The PDK used here is ASAP7 with modified .lib files: the timing, capacitance and power values were changed, while the .lef, .gds and wire RC files are unchanged. All results below are for the modified .lib, and differ from what the original PDK gives.

### src/rtl/pipeline_pkg.sv
// Shared widths, bubble encoding and fetch-state enum for the front-end pipeline.
package pipeline_pkg;
   localparam int PC_W    = 64;
   localparam int INSTR_W = 32;
   localparam int SKID_W  = INSTR_W + PC_W;

   localparam logic [INSTR_W-1:0] NOP_INSTR_DEF = 32'hD503201F;

   typedef enum logic [1:0] {
      ST_REQ   = 2'd0,
      ST_HOLD  = 2'd1,
      ST_DRAIN = 2'd2
   } fetch_state_e;

   function automatic logic [PC_W-1:0] pc_step(input logic [PC_W-1:0] pc);
      return pc + PC_W'(4);
   endfunction
endpackage

### src/rtl/fetch_stage_if.sv
// Bundle of instruction-memory, hazard-control and fetch-output signals.
interface fetch_stage_if;
   import pipeline_pkg::*;

   logic               imem_req;
   logic [PC_W-1:0]    imem_addr;
   logic               imem_ack;
   logic [INSTR_W-1:0] imem_rdata;
   logic               stall;
   logic               redirect;
   logic [PC_W-1:0]    redirect_target;
   logic [INSTR_W-1:0] instr_out;
   logic [PC_W-1:0]    pc_out;
   logic               valid_out;

   modport master (
      output imem_req, imem_addr, instr_out, pc_out, valid_out,
      input  imem_ack, imem_rdata, stall, redirect, redirect_target
   );

   modport slave (
      input  imem_req, imem_addr, instr_out, pc_out, valid_out,
      output imem_ack, imem_rdata, stall, redirect, redirect_target
   );
endinterface

### src/rtl/fetch_skid_buffer.sv
// Parks one fetched {instruction, pc} pair while the downstream stage is stalled.
module fetch_skid_buffer
   import pipeline_pkg::*;
(
   input  logic              clk,
   input  logic              reset,
   input  logic              i_load,
   input  logic              i_clear,
   input  logic [SKID_W-1:0] i_data,
   output logic [SKID_W-1:0] o_data,
   output logic              o_valid
);

   logic [SKID_W-1:0] r_data;
   logic              r_valid;

   // Clear wins over load so a redirect always empties the buffer.
   always_ff @(posedge clk or posedge reset) begin
      if (reset) begin
         r_data  <= '0;
         r_valid <= 1'b0;
      end else if (i_clear) begin
         r_data  <= '0;
         r_valid <= 1'b0;
      end else if (i_load) begin
         r_data  <= i_data;
         r_valid <= 1'b1;
      end
   end

   assign o_data  = r_data;
   assign o_valid = r_valid;

endmodule

### src/rtl/fetch_stage.sv
// Instruction fetch: request/ack memory handshake, stall skid, and redirect drain.
module fetch_stage
   import pipeline_pkg::*;
#(
   parameter logic [PC_W-1:0]    RESET_PC  = '0,
   parameter logic [INSTR_W-1:0] NOP_INSTR = NOP_INSTR_DEF
)(
   input logic           clk,
   input logic           reset,
   fetch_stage_if.master bus
);

   fetch_state_e       r_state, w_state_nxt;
   logic [PC_W-1:0]    r_pc, w_pc_nxt;
   logic [PC_W-1:0]    r_fetch_addr, w_fetch_addr_nxt;
   logic [INSTR_W-1:0] r_instr;
   logic [PC_W-1:0]    r_pc_out;
   logic               r_valid;

   logic               w_out_mem, w_out_skid, w_out_bubble;
   logic               w_skid_load, w_skid_clear;
   logic [SKID_W-1:0]  w_skid_data;
   logic               w_skid_valid;

   fetch_skid_buffer u_skid (
      .clk     (clk),
      .reset   (reset),
      .i_load  (w_skid_load),
      .i_clear (w_skid_clear),
      .i_data  ({bus.imem_rdata, r_fetch_addr}),
      .o_data  (w_skid_data),
      .o_valid (w_skid_valid)
   );

   always_ff @(posedge clk or posedge reset) begin
      if (reset) begin
         r_state      <= ST_REQ;
         r_pc         <= RESET_PC;
         r_fetch_addr <= RESET_PC;
      end else begin
         r_state      <= w_state_nxt;
         r_pc         <= w_pc_nxt;
         r_fetch_addr <= w_fetch_addr_nxt;
      end
   end

   always_comb begin
      w_state_nxt      = r_state;
      w_pc_nxt         = r_pc;
      w_fetch_addr_nxt = r_fetch_addr;
      w_out_mem        = 1'b0;
      w_out_skid       = 1'b0;
      w_out_bubble     = 1'b0;
      w_skid_load      = 1'b0;
      w_skid_clear     = 1'b0;
      case (r_state)
         ST_REQ: begin
            if (bus.redirect) begin
               w_pc_nxt     = bus.redirect_target;
               w_out_bubble = 1'b1;
               w_skid_clear = 1'b1;
               // Without ack the old request stays on the bus until memory answers.
               if (bus.imem_ack) begin
                  w_fetch_addr_nxt = bus.redirect_target;
                  w_state_nxt      = ST_REQ;
               end else begin
                  w_state_nxt      = ST_DRAIN;
               end
            end else if (bus.imem_ack) begin
               w_pc_nxt = pc_step(r_pc);
               if (bus.stall) begin
                  w_skid_load = 1'b1;
                  w_state_nxt = ST_HOLD;
               end else begin
                  w_out_mem        = 1'b1;
                  w_fetch_addr_nxt = pc_step(r_pc);
               end
            end else if (!bus.stall) begin
               w_out_bubble = 1'b1;
            end
         end
         ST_HOLD: begin
            if (bus.redirect) begin
               w_pc_nxt         = bus.redirect_target;
               w_fetch_addr_nxt = bus.redirect_target;
               w_out_bubble     = 1'b1;
               w_skid_clear     = 1'b1;
               w_state_nxt      = ST_REQ;
            end else if (!bus.stall) begin
               w_out_skid       = 1'b1;
               w_skid_clear     = 1'b1;
               w_fetch_addr_nxt = r_pc;
               w_state_nxt      = ST_REQ;
            end
         end
         ST_DRAIN: begin
            if (bus.redirect) begin
               w_pc_nxt     = bus.redirect_target;
               w_out_bubble = 1'b1;
               w_skid_clear = 1'b1;
            end
            if (bus.imem_ack) begin
               w_fetch_addr_nxt = bus.redirect ? bus.redirect_target : r_pc;
               w_state_nxt      = ST_REQ;
            end
         end
         default: begin
            w_state_nxt = ST_REQ;
         end
      endcase
   end

   // Fetch -> register-fetch pipeline register
   always_ff @(posedge clk or posedge reset) begin
      if (reset) begin
         r_instr  <= NOP_INSTR;
         r_pc_out <= '0;
         r_valid  <= 1'b0;
      end else if (w_out_bubble) begin
         r_instr  <= NOP_INSTR;
         r_valid  <= 1'b0;
      end else if (w_out_mem) begin
         r_instr  <= bus.imem_rdata;
         r_pc_out <= r_fetch_addr;
         r_valid  <= 1'b1;
      end else if (w_out_skid) begin
         {r_instr, r_pc_out} <= w_skid_data;
         r_valid             <= w_skid_valid;
      end
   end

   assign bus.imem_req  = ~reset & (r_state != ST_HOLD);
   assign bus.imem_addr = r_fetch_addr;
   assign bus.instr_out = r_instr;
   assign bus.pc_out    = r_pc_out;
   assign bus.valid_out = r_valid;

endmodule

### src/flat_wrapper.sv
// flat-port wrapper written by rule: the top's interface ports become plain ports
module fetch_stage_flat import pipeline_pkg::*;
#(
   parameter logic [PC_W-1:0]    RESET_PC  = '0,
   parameter logic [INSTR_W-1:0] NOP_INSTR = NOP_INSTR_DEF
)
  (clk, reset, bus_imem_req, bus_imem_addr, bus_instr_out, bus_pc_out, bus_valid_out, bus_imem_ack, bus_imem_rdata, bus_stall, bus_redirect, bus_redirect_target);
  fetch_stage_if bus_i ();
  input logic clk;
  input logic reset;
  output wire logic [$bits(bus_i.imem_req)-1:0] bus_imem_req;
  output wire logic [$bits(bus_i.imem_addr)-1:0] bus_imem_addr;
  output wire logic [$bits(bus_i.instr_out)-1:0] bus_instr_out;
  output wire logic [$bits(bus_i.pc_out)-1:0] bus_pc_out;
  output wire logic [$bits(bus_i.valid_out)-1:0] bus_valid_out;
  input wire logic [$bits(bus_i.imem_ack)-1:0] bus_imem_ack;
  input wire logic [$bits(bus_i.imem_rdata)-1:0] bus_imem_rdata;
  input wire logic [$bits(bus_i.stall)-1:0] bus_stall;
  input wire logic [$bits(bus_i.redirect)-1:0] bus_redirect;
  input wire logic [$bits(bus_i.redirect_target)-1:0] bus_redirect_target;
  assign bus_imem_req = bus_i.imem_req;
  assign bus_imem_addr = bus_i.imem_addr;
  assign bus_instr_out = bus_i.instr_out;
  assign bus_pc_out = bus_i.pc_out;
  assign bus_valid_out = bus_i.valid_out;
  assign bus_i.imem_ack = bus_imem_ack;
  assign bus_i.imem_rdata = bus_imem_rdata;
  assign bus_i.stall = bus_stall;
  assign bus_i.redirect = bus_redirect;
  assign bus_i.redirect_target = bus_redirect_target;
  fetch_stage #(.RESET_PC(RESET_PC), .NOP_INSTR(NOP_INSTR)) u_core (.clk(clk), .reset(reset), .bus(bus_i));
endmodule
### config.mk
export PLATFORM = asap7
export DESIGN_NAME = fetch_stage_flat
export DESIGN_NICKNAME = d
export VERILOG_FILES = /design/src/rtl/pipeline_pkg.sv /design/src/rtl/fetch_stage_if.sv /design/src/rtl/fetch_skid_buffer.sv /design/src/rtl/fetch_stage.sv /design/src/flat_wrapper.sv
export SDC_FILE = /design/constraint.sdc
export NUM_CORES = 1
export LEC_CHECK = 0
export BUFFER_PORTS_ARGS = -buffer_cell BUFx2_ASAP7_75t_R
export CORE_MARGIN = 2
export CORE_UTILIZATION = 25
export CORNER = TC
export DETAILED_ROUTE_END_ITERATION = 10
export GPL_ROUTABILITY_DRIVEN = 0
export GPL_TIMING_DRIVEN = 0
export PLACE_DENSITY = 0.51
export SYNTH_ARGS = -nofsm -noshare
export SYNTH_HDL_FRONTEND = slang
export SYNTH_SLANG_ARGS = --single-unit
export TC_NLDM_LIB_FILES = /design/modified/asap7sc7p5t_AO_RVT_TT_nldm_211120.lib /design/modified/asap7sc7p5t_INVBUF_RVT_TT_nldm_220122.lib /design/modified/asap7sc7p5t_OA_RVT_TT_nldm_211120.lib /design/modified/asap7sc7p5t_SIMPLE_RVT_TT_nldm_211120.lib /design/modified/asap7sc7p5t_SEQ_RVT_TT_nldm_220123.lib
### constraint.sdc
# times in ps, capacitances in fF
create_clock -name clk -period 2720 [get_ports clk]
set_clock_uncertainty 20 [all_clocks]
set_input_delay 680 -clock clk [delete_from_list [all_inputs] [get_ports clk]]
set_output_delay 680 -clock clk [all_outputs]
set_load 3 [all_outputs]
### asap7_excerpts/config.mk
# From asap7/config.mk (excerpt)
# A value set with ?= is a default, which the design's own settings replace.
export DONT_USE_CELLS          = *x1p*_ASAP7* *xp*_ASAP7*
export DONT_USE_CELLS          += SDF* ICG*
export MIN_ROUTING_LAYER       ?= M2
export MIN_CLK_ROUTING_LAYER   ?= M4
export MAX_ROUTING_LAYER       ?= M7
### asap7_excerpts/tech.lef
# From asap7/lef/asap7_tech_1x_201209.lef (excerpt)
LAYER M2
  TYPE ROUTING ;
  DIRECTION HORIZONTAL ;
  WIDTH 0.018 ;
  PITCH 0.045 0.036 ;
END M2
LAYER M3
  TYPE ROUTING ;
  DIRECTION VERTICAL ;
  PITCH 0.036 ;
  WIDTH 0.018 ;
END M3
LAYER M4
  TYPE ROUTING ;
  DIRECTION HORIZONTAL ;
  PITCH 0.048 ;
  WIDTH 0.024 ;
END M4
LAYER M5
  TYPE ROUTING ;
  DIRECTION VERTICAL ;
  PITCH 0.048 ;
  WIDTH 0.024 ;
END M5
LAYER M6
  TYPE ROUTING ;
  DIRECTION HORIZONTAL ;
  PITCH 0.064 ;
  WIDTH 0.032 ;
END M6
LAYER M7
  TYPE ROUTING ;
  DIRECTION VERTICAL ;
  PITCH 0.064 ;
  WIDTH 0.032 ;
  TYPE ROUTING ;
  DIRECTION VERTICAL ;
END M7
# From asap7/lef/asap7sc7p5t_28_R_1x_220121a.lef (excerpt)
SITE asap7sc7p5t
  CLASS CORE ;
  SIZE 0.054 BY 0.270 ;
END asap7sc7p5t
### asap7_excerpts/setRC.tcl
# From asap7/setRC.tcl (excerpt)
# Resistance in kohm and capacitance in fF, per um of wire. Final timing uses extracted values instead.
set_layer_rc -layer M2 -resistance 4.62311E-02 -capacitance 1.84542E-01
set_layer_rc -layer M3 -resistance 3.63251E-02 -capacitance 1.53955E-01
set_layer_rc -layer M4 -resistance 2.03083E-02 -capacitance 1.89434E-01
set_layer_rc -layer M5 -resistance 1.93005E-02 -capacitance 1.71593E-01
set_layer_rc -layer M6 -resistance 1.18619E-02 -capacitance 1.76146E-01
set_layer_rc -layer M7 -resistance 1.25311E-02 -capacitance 1.47030E-01
set_wire_rc -signal -resistance 3.23151E-02 -capacitance 1.73323E-01
set_wire_rc -clock -resistance 5.13971E-02 -capacitance 1.44549E-01
### asap7_excerpts/modified/cells.lib
/* modified .lib: these are not the original PDK's values */
/* An excerpt, not the whole library; the values are the modified ones that the flow read. Cells:
   for some kinds of gate, the type with the most instances after synthesis. It also covers part of
   the worst setup path after layout. Some of that path's arcs have their delay table, with only the
   index points near the path's slews and loads. Of an arc's conditions, only those that set its
   delay on the path are kept. The other tables are samples, cut to their first index points. All
   files have the units and conditions of the first. Other cells, attributes and tables are omitted.
   */
/* /design/modified/asap7sc7p5t_AO_RVT_TT_nldm_211120.lib (modified) */
library (asap7sc7p5t_AO_RVT_TT_nldm_211120) {
  delay_model : table_lookup;
  capacitive_load_unit (1,ff);
  leakage_power_unit : "1pW";
  time_unit : "1ps";
  voltage_unit : "1V";
  input_threshold_pct_fall : 50;
  input_threshold_pct_rise : 50;
  nom_voltage : 0.7;
  output_threshold_pct_fall : 50;
  output_threshold_pct_rise : 50;
  slew_lower_threshold_pct_fall : 10;
  slew_lower_threshold_pct_rise : 10;
  slew_upper_threshold_pct_fall : 90;
  slew_upper_threshold_pct_rise : 90;
  lu_table_template (delay_template_7x7_x1) {
    variable_1 : input_net_transition;
    variable_2 : total_output_net_capacitance;
  }
  cell (AO21x1_ASAP7_75t_R) {
    area : 0.08748;
    leakage_power () {
      value : 272.999;
    }
    pin (Y) {
      direction : output;
      function : "(A1 * A2) + (B)";
      max_capacitance : 46.08;
    }
    pin (A1) {
      direction : input;
      capacitance : 0.539344;
      rise_capacitance : 0.539344;
      fall_capacitance : 0.531055;
    }
    pin (A2) {
      direction : input;
      capacitance : 0.552919;
      rise_capacitance : 0.552919;
      fall_capacitance : 0.552522;
    }
    pin (B) {
      direction : input;
      capacitance : 0.553615;
      rise_capacitance : 0.547575;
      fall_capacitance : 0.553615;
    }
  }
  cell (AOI21x1_ASAP7_75t_R) {
    area : 0.11664;
    pin (Y) {
      direction : output;
      function : "(!A1 * !B) + (!A2 * !B)";
      max_capacitance : 23.04;
      timing () {
        related_pin : "B";
        timing_sense : negative_unate;
        timing_type : combinational;
        when : "(A1 * !A2)";
        cell_rise (delay_template_7x7_x1) {
          index_1 ("20, 40");
          index_2 ("1.44, 2.88");
          values ( \
            "12.0085, 15.7914", \
            "15.6058, 20.1582" \
          );
        }
      }
    }
    pin (A1) {
      direction : input;
      capacitance : 1.07914;
      rise_capacitance : 1.06587;
      fall_capacitance : 1.07914;
    }
    pin (A2) {
      direction : input;
      capacitance : 0.93439;
      rise_capacitance : 0.93439;
      fall_capacitance : 0.933591;
    }
    pin (B) {
      direction : input;
      capacitance : 1.10034;
      rise_capacitance : 1.10034;
      fall_capacitance : 1.09843;
    }
  }
}
/* /design/modified/asap7sc7p5t_INVBUF_RVT_TT_nldm_220122.lib (modified) */
library (asap7sc7p5t_INVBUF_RVT_TT_nldm_211120) {
  lu_table_template (delay_template_7x7_x1) {
    variable_1 : input_net_transition;
    variable_2 : total_output_net_capacitance;
  }
  power_lut_template (power_template_7x7_x1) {
    variable_1 : input_transition_time;
    variable_2 : total_output_net_capacitance;
  }
  cell (BUFx2_ASAP7_75t_R) {
    area : 0.0729;
    leakage_power () {
      value : 305.594;
    }
    pin (Y) {
      direction : output;
      function : "A";
      max_capacitance : 92.16;
      timing () {
        related_pin : "A";
        timing_sense : positive_unate;
        timing_type : combinational;
        cell_rise (delay_template_7x7_x1) {
          index_1 ("10, 20, 40");
          index_2 ("2.88, 5.76");
          values ( \
            "17.3342, 22.1371", \
            "19.9017, 24.5974", \
            "24.2112, 28.9559" \
          );
        }
        cell_fall (delay_template_7x7_x1) {
          index_1 ("5, 10");
          index_2 ("1.44, 2.88, 5.76");
          values ( \
            "14.4058, 16.7838, 20.8888", \
            "15.7204, 18.1153, 22.2207" \
          );
        }
      }
      internal_power () {
        related_pin : "A";
        rise_power (power_template_7x7_x1) {
          index_1 ("5, 10");
          index_2 ("1.44, 2.88");
          values ( \
            "0.0973241, 0.101978", \
            "0.0952829, 0.0995506" \
          );
        }
      }
    }
    pin (A) {
      direction : input;
      capacitance : 0.582364;
      rise_capacitance : 0.582364;
      fall_capacitance : 0.582311;
    }
  }
  cell (INVx1_ASAP7_75t_R) {
    area : 0.04374;
    leakage_power () {
      value : 76.2266;
    }
    pin (Y) {
      direction : output;
      function : "!A";
      max_capacitance : 46.08;
      timing () {
        related_pin : "A";
        timing_sense : negative_unate;
        timing_type : combinational;
        cell_rise (delay_template_7x7_x1) {
          index_1 ("5, 10");
          index_2 ("0.72, 1.44");
          values ( \
            "7.73601, 11.0222", \
            "9.74328, 13.0098" \
          );
        }
      }
    }
    pin (A) {
      direction : input;
      capacitance : 0.843102;
      rise_capacitance : 0.843102;
      fall_capacitance : 0.84272;
    }
  }
}
/* /design/modified/asap7sc7p5t_OA_RVT_TT_nldm_211120.lib (modified) */
library (asap7sc7p5t_OA_RVT_TT_nldm_211120) {
  lu_table_template (delay_template_7x7_x1) {
    variable_1 : input_net_transition;
    variable_2 : total_output_net_capacitance;
  }
  power_lut_template (power_template_7x7_x1) {
    variable_1 : input_transition_time;
    variable_2 : total_output_net_capacitance;
  }
  cell (OAI22x1_ASAP7_75t_R) {
    area : 0.1458;
    leakage_power () {
      value : 235.765;
    }
    pin (Y) {
      direction : output;
      function : "(!A1 * !A2) + (!B1 * !B2)";
      max_capacitance : 46.08;
      timing () {
        related_pin : "A1";
        timing_sense : negative_unate;
        timing_type : combinational;
        cell_rise (delay_template_7x7_x1) {
          index_1 ("5, 10");
          index_2 ("0.72, 1.44, 2.88");
          values ( \
            "8.15604, 10.4909, 15.0497", \
            "9.13998, 11.4818, 16.0778" \
          );
        }
      }
      internal_power () {
        related_pin : "B2";
        when : "(!A1 * A2 * !B1)";
        rise_power (power_template_7x7_x1) {
          index_1 ("5, 10, 20");
          index_2 ("0.72, 1.44, 2.88");
          values ( \
            "0.210584, 0.211044, 0.211898", \
            "0.20725, 0.207331, 0.209628", \
            "0.204442, 0.205552, 0.206982" \
          );
        }
      }
    }
    pin (A1) {
      direction : input;
      capacitance : 1.39135;
      rise_capacitance : 1.37049;
      fall_capacitance : 1.39135;
    }
    pin (A2) {
      direction : input;
      capacitance : 1.57066;
      rise_capacitance : 1.57066;
      fall_capacitance : 1.56818;
    }
    pin (B1) {
      direction : input;
      capacitance : 1.27237;
      rise_capacitance : 1.27019;
      fall_capacitance : 1.27237;
    }
    pin (B2) {
      direction : input;
      capacitance : 1.45833;
      rise_capacitance : 1.45833;
      fall_capacitance : 1.43819;
    }
  }
}
/* /design/modified/asap7sc7p5t_SIMPLE_RVT_TT_nldm_211120.lib (modified) */
library (asap7sc7p5t_SIMPLE_RVT_TT_nldm_211120) {
  lu_table_template (delay_template_7x7_x1) {
    variable_1 : input_net_transition;
    variable_2 : total_output_net_capacitance;
  }
  cell (AND2x2_ASAP7_75t_R) {
    area : 0.08748;
    leakage_power () {
      value : 245.649;
    }
    pin (Y) {
      direction : output;
      function : "(A * B)";
      max_capacitance : 92.16;
      timing () {
        related_pin : "A";
        timing_sense : positive_unate;
        timing_type : combinational;
        cell_rise (delay_template_7x7_x1) {
          index_1 ("5, 10, 20");
          index_2 ("1.44, 2.88, 5.76");
          values ( \
            "19.2292, 22.775, 28.9356", \
            "20.4278, 23.963, 30.1472", \
            "22.7123, 26.2414, 32.4099" \
          );
        }
      }
    }
    pin (A) {
      direction : input;
      capacitance : 0.488159;
      rise_capacitance : 0.488159;
      fall_capacitance : 0.474804;
    }
    pin (B) {
      direction : input;
      capacitance : 0.531585;
      rise_capacitance : 0.531285;
      fall_capacitance : 0.531585;
    }
  }
  cell (NAND2x1_ASAP7_75t_R) {
    area : 0.08748;
    leakage_power () {
      value : 105.833;
    }
    pin (Y) {
      direction : output;
      function : "(!A) + (!B)";
      max_capacitance : 46.08;
      timing () {
        related_pin : "A";
        timing_sense : negative_unate;
        timing_type : combinational;
        cell_rise (delay_template_7x7_x1) {
          index_1 ("5, 10");
          index_2 ("0.72, 1.44, 2.88");
          values ( \
            "7.26397, 9.33891, 13.386", \
            "8.46475, 10.6078, 14.6413" \
          );
        }
      }
    }
    pin (A) {
      direction : input;
      capacitance : 1.0991;
      rise_capacitance : 1.0991;
      fall_capacitance : 1.05891;
    }
    pin (B) {
      direction : input;
      capacitance : 1.09927;
      rise_capacitance : 1.09762;
      fall_capacitance : 1.09927;
    }
  }
  cell (NOR2x1_ASAP7_75t_R) {
    area : 0.08748;
    leakage_power () {
      value : 117.35;
    }
    pin (Y) {
      direction : output;
      function : "(!A * !B)";
      max_capacitance : 46.08;
      timing () {
        related_pin : "A";
        timing_sense : negative_unate;
        timing_type : combinational;
        cell_rise (delay_template_7x7_x1) {
          index_1 ("5, 10, 20");
          index_2 ("0.72, 1.44");
          values ( \
            "10.0658, 13.1087", \
            "11.6966, 14.7635", \
            "14.2857, 17.6984" \
          );
        }
      }
    }
    pin (A) {
      direction : input;
      capacitance : 1.34182;
      rise_capacitance : 1.29142;
      fall_capacitance : 1.34182;
    }
    pin (B) {
      direction : input;
      capacitance : 1.36302;
      rise_capacitance : 1.36302;
      fall_capacitance : 1.35971;
    }
  }
  cell (OR3x1_ASAP7_75t_R) {
    area : 0.08748;
    leakage_power () {
      value : 202.512;
    }
    pin (Y) {
      direction : output;
      function : "(A) + (B) + (C)";
      max_capacitance : 46.08;
      timing () {
        related_pin : "A";
        timing_sense : positive_unate;
        timing_type : combinational;
        cell_rise (delay_template_7x7_x1) {
          index_1 ("5, 10");
          index_2 ("0.72, 1.44, 2.88");
          values ( \
            "11.5751, 14.2375, 19.2972", \
            "13.0329, 15.6904, 20.758" \
          );
        }
      }
    }
    pin (A) {
      direction : input;
      capacitance : 0.786707;
      rise_capacitance : 0.786707;
      fall_capacitance : 0.783918;
    }
    pin (B) {
      direction : input;
      capacitance : 0.735572;
      rise_capacitance : 0.720518;
      fall_capacitance : 0.735572;
    }
    pin (C) {
      direction : input;
      capacitance : 0.735953;
      rise_capacitance : 0.719494;
      fall_capacitance : 0.735953;
    }
  }
  cell (TIEHIx1_ASAP7_75t_R) {
    area : 0.04374;
    leakage_power () {
      value : 1.26264;
    }
    pin (H) {
      direction : output;
      function : "1";
    }
  }
  cell (XNOR2x2_ASAP7_75t_R) {
    area : 0.16038;
    leakage_power () {
      value : 269.652;
    }
    pin (Y) {
      direction : output;
      function : "(A * B) + (!A * !B)";
      max_capacitance : 92.16;
      timing () {
        related_pin : "A";
        timing_sense : positive_unate;
        timing_type : combinational;
        when : "B";
        cell_rise (delay_template_7x7_x1) {
          index_1 ("5, 10");
          index_2 ("1.44, 2.88");
          values ( \
            "18.769, 21.9366", \
            "19.7586, 22.9258" \
          );
        }
      }
    }
    pin (A) {
      direction : input;
      capacitance : 1.31308;
      rise_capacitance : 1.30733;
      fall_capacitance : 1.31308;
    }
    pin (B) {
      direction : input;
      capacitance : 1.26947;
      rise_capacitance : 1.26947;
      fall_capacitance : 1.12829;
    }
  }
}
/* /design/modified/asap7sc7p5t_SEQ_RVT_TT_nldm_220123.lib (modified) */
library (asap7sc7p5t_SEQ_RVT_TT_nldm_220123) {
  lu_table_template (delay_template_7x7) {
    variable_1 : input_net_transition;
    variable_2 : total_output_net_capacitance;
  }
  power_lut_template (passive_power_template_7x1) {
    variable_1 : input_transition_time;
  }
  cell (DFFASRHQNx1_ASAP7_75t_R) {
    area : 0.37908;
    leakage_power () {
      value : 328.953;
    }
    pin (QN) {
      direction : output;
      function : "IQN";
      max_capacitance : 46.08;
      timing () {
        related_pin : "CLK";
        timing_sense : non_unate;
        timing_type : rising_edge;
        cell_rise (delay_template_7x7) {
          index_1 ("5, 10");
          index_2 ("0.72, 1.44, 2.88");
          values ( \
            "54.876, 60.4257, 69.5517", \
            "56.7214, 62.2693, 71.4015" \
          );
        }
      }
    }
    pin (CLK) {
      direction : input;
      capacitance : 0.444383;
      rise_capacitance : 0.444383;
      fall_capacitance : 0.442652;
      internal_power () {
        when : "(!D * !RESETN * !SETN * !QN)";
        rise_power (passive_power_template_7x1) {
          index_1 ("5, 10, 20");
          values ( \
            "0.250993, 0.248262, 0.243674" \
          );
        }
      }
    }
    pin (D) {
      direction : input;
      capacitance : 0.539212;
      rise_capacitance : 0.539212;
      fall_capacitance : 0.536405;
    }
    pin (RESETN) {
      direction : input;
      capacitance : 0.710198;
      rise_capacitance : 0.710198;
      fall_capacitance : 0.707831;
    }
    pin (SETN) {
      direction : input;
      capacitance : 1.03627;
      rise_capacitance : 1.03415;
      fall_capacitance : 1.03627;
    }
    ff (IQN,IQNN) {
      clear : "!SETN";
      clocked_on : "CLK";
      next_state : "!D";
      preset : "!RESETN";
    }
  }
}
The following results are with the modified .lib, not the original.
* After elaboration in Yosys (flattened, before gate mapping)
Cells that the tools add are included.
** Word-level totals
- Register bits after elaboration :: 324
- Latch bits :: 0
- RAM bits :: 0
- Memory bits (read-only) :: 0
- Bits of input ports :: 101
- Memories :: 0
** Cells by class
- $add $sub $neg :: 1
- Multipliers :: 0
- Div/mod/pow operators :: 0
- $lt $le $gt $ge :: 0
- Equal/unequal tests :: 9
- Shifts and indexed selects :: 0
- Multiplexer cells :: 48
- Bitwise gates (word level) :: 3
- Reduce and logical (&&, ||, !) cells :: 12
** Operators by type and width (number)
- 2-to-1 mux 64 bit :: 12
- 2-to-1 mux 96 bit :: 2
- one-hot mux 64 bit (3 select lines) :: 1
- one-hot mux 64 bit (2 select lines) :: 1
- 2-to-1 mux 32 bit :: 3
- adder 64 x 3 -> 64 bit, second input constant :: 1
- 2-to-1 mux 1 bit :: 19
- 2-to-1 mux 2 bit :: 7
- inequality test 3 bit, second input constant :: 4
- one-hot mux 2 bit (3 select lines) :: 1
- nonzero test 2 bit :: 3
- nonzero test 3 bit :: 2
- AND reduction 5 bit :: 1
- inequality test 2 bit, second input constant :: 2
- one-hot mux 1 bit (2 select lines) :: 2
- AND reduction 2 bit :: 2
- AND reduction 4 bit :: 1
- OR reduction 2 bit :: 2
- equality test 2 x 1 -> 1 bit, second input constant :: 1
- equality test 2 bit, second input constant :: 1
- zero test 2 bit :: 1
- inequality test 2 x 1 -> 1 bit, second input constant :: 1
- NOT 1 bit :: 2
- bitwise AND 1 bit :: 1

* Logic depth before layout (Yosys ltp)
- Depth in word-level cells :: 6
- Gate-level depth with buffers :: 10
- Mapped depth without buffers :: 6

* Hierarchy
From an unflattened synthesis, not the netlist that was laid out.
** Second synthesis, totals
- Cell total of the unflattened synthesis :: 2092
- Area total of the unflattened synthesis :: 288.042 µm²
** Modules (own cells, without submodules)
- fetch_stage :: times used 1, cells each 1575, area each 214.865 µm², seq. area each 86.051 µm²
- fetch_skid_buffer :: times used 1, cells each 517, area each 73.177 µm², seq. area each 36.771 µm²

* Worst setup path after synthesis
Ideal clock, no wire load.
- Path type :: input to output
- Start :: input reset
- End :: output bus_imem_req
- Data arrival time :: 691.9 ps
- Required time :: 2020.0 ps
- Path slack :: 1328.1 ps
- Stages :: 1
- Buffers on the path :: 0
- Cells stage by stage :: AOI21x1
** Between the ends
- Word-level cells in the longest chain between the ends :: 2
** RTL lines
- from (decl) :: RTL line flat_wrapper.sv:10 : input logic reset;
- NOT 1 bit :: RTL line fetch_stage.sv:132 : assign bus.imem_req = ~reset & (r_state != ST_HOLD);
- bitwise AND 1 bit :: RTL line fetch_stage.sv:132
- to (decl) :: RTL line flat_wrapper.sv:11 : output wire logic [$bits(bus_i.imem_req)-1:0] bus_imem_req;
No other way between the ends.

* Final worst setup path
Ends and elaborated chain as after synthesis.

* Use of the excerpt's cells after synthesis
** Instances and area
- DFFASRHQNx1 :: number 324, total area 122.822 µm²
- INVx1 :: number 261, total area 11.416 µm²
- BUFx2 :: number 192, total area 13.997 µm²
- AO21x1 :: number 103, total area 9.010 µm²
- OAI22x1 :: number 88, total area 12.830 µm²
- OR3x1 :: number 73, total area 6.386 µm²
- NAND2x1 :: number 62, total area 5.424 µm²
- AOI21x1 :: number 52, total area 6.065 µm²
- AND2x2 :: number 45, total area 3.937 µm²
- NOR2x1 :: number 42, total area 3.674 µm²
- XNOR2x2 :: number 17, total area 2.726 µm²
- TIEHIx1 :: number 1, total area 0.044 µm²
- types not in the excerpt (23) :: number 588, total area 73.775 µm²
- all cells :: number 1848, total area 272.107 µm²

* Cell delays on the worst setup path of the routed design
Loads are pin plus wire capacitance. Wire resistance can move a delay away from a plain table lookup.
** Launch
- Path type :: input to output
- Input arrival :: 680.0 ps
** Arcs
- BUFx2 :: pins A -> Y, transitions fall -> fall, wire delay to the input 0.1 ps, slew at the input 0.2 ps, fanout 2, load capacitance 5.47 fF, cell delay 18.0 ps, arrival at the output 698.1 ps
- AOI21x1 :: pins B -> Y, transitions fall -> rise, wire delay to the input 2.1 ps, slew at the input 20.6 ps, fanout 1, load capacitance 1.72 fF, cell delay 12.8 ps, arrival at the output 712.9 ps
- BUFx2 :: pins A -> Y, transitions rise -> rise, wire delay to the input 0.4 ps, slew at the input 17.4 ps, fanout 1, load capacitance 3.37 fF, cell delay 19.8 ps, arrival at the output 733.1 ps
** End of the path
- Data arrival time :: 733.6 ps
- Required time :: 2020.0 ps
- Path slack :: 1286.4 ps

The following results are with the modified .lib, not the original.
==> impl_metrics.tcl <==
set metrics [dict create \
    syn_area_um2 272.1 \
    io_pins 263 \
    syn-instance-count 1848 \
    rows 121 \
    grt_pass1_vias 19790 \
    min_period_ps 1434 \
    htree_levels 1 \
    synth_top_cell_by_area "DFFASRHQNx1" \
    ys_ff_latch 324 \
    overflow 0 \
    track_usage 0.08530 \
    clock-sinks 324 \
    clock_latency_ps 77 \
    totalWireLength_um 10180 \
    grt_first_pass_wirelength_um 13940 \
    hp-class "flop to flop" \
    crit_path_max_incr_delay_ps 20 \
    cts_tree "built" \
    post-dp-hpwl_um 7641 \
    vias_per_cell 8.240 \
    io_buffers 260 \
    pre_cts_slack_ps 1289 \
    die_w_um 36.99 \
    setup_viol 0 \
    post-route-cell-area_um2 326.3 \
    root_buffer "BUFx8" \
    cp_max_fo 2 \
    yosysTopAreaCellShare 0.4514 \
    p_clk_frac 0.257 \
    seqPwrFrac 0.427 \
    p_int_uw 201.6 \
    cellPowerDensity_nw_per_um2 1115 \
    postRouteAntennaNets 0 \
    clk_pin_slew_worst_paths_ps 13 \
    finalWorstSetupSlack_ps 1286 \
    cpMostUsedCell "BUFx2" \
    crit_path_start_kind "input pin" \
    die_h_um 36.99 \
    synth_flop_cell "DFFASRHQNx1" \
    slew_headroom 0.6003 \
    ys_async_sr_fraction 1.000 \
    p_leak_nw 362.3 \
    drc 0 \
    timing.fmax_ghz 0.6976 \
    drive_gt1_frac 0.3252 \
    nets 2561 \
    cts_resized 0 \
    hold_slack_ps 39.57 \
    hold_viol 0 \
    tns_ps 0 \
    clockBufferDepth 3 \
    slew_violations 0 \
    critPathArrivalTime_ps 734 \
    yosysUniqueCellTypes 35 \
    synth-seq-area-share 0.4514 \
    cts_buffers 20 \
    cts_setup_buffers 0 \
    die_area_um2 1368 \
    yosys_warnings 1 \
    tightest_slew_ps 127.9 \
    grt_max_degree 49 \
    wl_per_cell_um 3.668 \
    place_inst 2741 \
    first_iter_violations 540 \
    critPathRequiredTime_ps 2020 \
    drtPass1Iterations 4 \
    placedInstanceArea_um2 317.0 \
    antenna_cells 0 \
    ir_drop_mv 0.5175 \
    combinationalPowerShare 0.316 \
    start_util 0.2533 \
    power_switching_uw 161.9 \
    fin_util 0.3037 \
    end_kind "output port" \
    cp_slowest_cell "BUFx2" \
    maxCapViolCount 0 \
    swShare 0.4448 \
    cp_cell_sequence "BUFx2, AOI21x1, BUFx2" \
    dr_wl_m4_um 1191 \
    fin_crit_sh 0.5270 \
    critPathKind "input pin to output port" \
    coreArea_um2 1074 \
    hold_buffers 0 \
    stdcell_count 2775 \
    m2_length_um 3661 \
    synth.area.top_cells "DFFASRHQNx1 (45%), BUFx2 (5.1%), OAI22x1 (4.7%), INVx1 (4.2%), OA22x2 (3.6%)" \
    outcome "finished clean" \
    syn_avg_cell_area_um2 0.1472 \
    power_uw 363.9 \
    dr_wl_m3_um 4734 \
    rsz0062_at_grt "false" \
    syn_to_final_growth_pct 19.92 \
    num_vias 22870 \
]
[critical path: cells and delay by family]
kind	cells	cell delay, ps
AOI/OAI and AO/OA	1	13
buffers and inverters	2	38
[power groups by stage]
stage                     Clock [mW]  Combinational [mW]  Sequential [mW]
after floorplan                    0              0.0824            0.154
after global placement             0               0.113            0.159
after detailed placement           0               0.115            0.158
after CTS                     0.0952               0.115            0.156
after global routing          0.0994               0.121            0.157
final                         0.0935               0.115            0.156
[path summary, 6_finish.rpt]
check                                       from                        to  slack [ps]  cells after the start
hold / removal             u_core.bus.pc_out[17]     u_core.bus.pc_out[17]          40                      1
min in group asynchronous                  reset  u_core.bus.imem_addr[54]         610                      2
hold reg to reg            u_core.bus.pc_out[17]     u_core.bus.pc_out[17]          40                      1
setup reg to reg                  u_core.r_pc[2]  u_core.bus.imem_addr[50]        2269                      9
max in group asynchronous                  reset     u_core.bus.pc_out[16]        1912                      4
setup / recovery                           reset              bus_imem_req        1286                      3
[cell usage after synthesis (2+ instances only)]
library cell and count:
NOR2x1 42, AO222x2 32, OA22x2 68, NAND2x1 62, OA211x2 45, AOI211x1 6
OR4x1 70, OA31x2 9, AND3x1 25, AO31x2 4, AO221x1 8, OAI22x1 88
XNOR2x2 17, OR3x1 73, AND4x1 11, AND2x2 45, AOI221x1 18, OA21x2 57
AOI22x1 5, OR2x2 21, AOI21x1 52, NOR3x1 13, AO21x1 103, AND5x1 2
AO32x1 62, BUFx3 6, XOR2x2 5, AO22x1 25, OAI21x1 79, INVx1 261
DFFASRHQNx1 324, BUFx2 192, OR5x1 16
[cell type report]
cell class / instances / area (µm²)
flip-flops and latches: 324 / 122.8
plain buffers: 199 / 14.67
tie cells: 324 / 14.17
clock inverters: 2 / 0.1458
multi-input cells: 1063 / 123.2
clock buffers: 32 / 9.156
well taps: 303 / 8.835
fillers: 5016 / 748.1
inverters: 261 / 11.46
repair buffers: 267 / 21.90
[flip-flops by register name, summed over array words and instances (netlist names)]
name                   flops
u_core.bus.valid_out       1
u_core.r_pc               64
u_core.r_state             2
u_core.bus.instr_out      32
u_core.u_skid.o_valid      1
u_core.u_skid.o_data      96
u_core.bus.pc_out         64
u_core.bus.imem_addr      64
[placed cells by master, fill, tap and decap left out, drive strengths merged]
cell and instances:
XNOR2 17, AND3 25, TIEHI 324, AOI22 5
AO32 62, AND2 45, NOR3 13, OR5 16
NAND2 62, AND5 2, OR4 70, AOI221 18
AO22 25, AO31 4, DFFASRHQN 324, AOI21 52
OA211 45, BUF 498, OAI21 79, AOI211 6
AND4 11, OR2 21, INV 263, OA21 57
AO21 103, AO222 32, XOR2 5, OA22 68
OAI22 88, AO221 8, OA31 9, OR3 73
NOR2 42
[cell families (layout without fill, tap and decap cells)]
family / count (synthesis) / in the layout / synth area share
and+or+nand+nor: 380 / 380 / 0.1319
buffers and inverters: 460 / 761 / 0.09586
other: 1 / 324 / 0.0001607
AOI/OAI and AO/OA: 661 / 661 / 0.3077
DFF: 324 / 324 / 0.4514
xor gates and xnor gates: 22 / 22 / 0.01297
[metal layers]
layer,global-route usage,part of all wire,vias to the layer above
M1,-,-,7503
M6,0,0.00020,2
M4,0.03097,0.12,353
M2,0.1891,0.36,13160
M5,0.02940,0.058,4
M7,0,0.000098,-
M3,0.1685,0.47,1847
No activity file was read; power rests on OpenSTA's default activity.
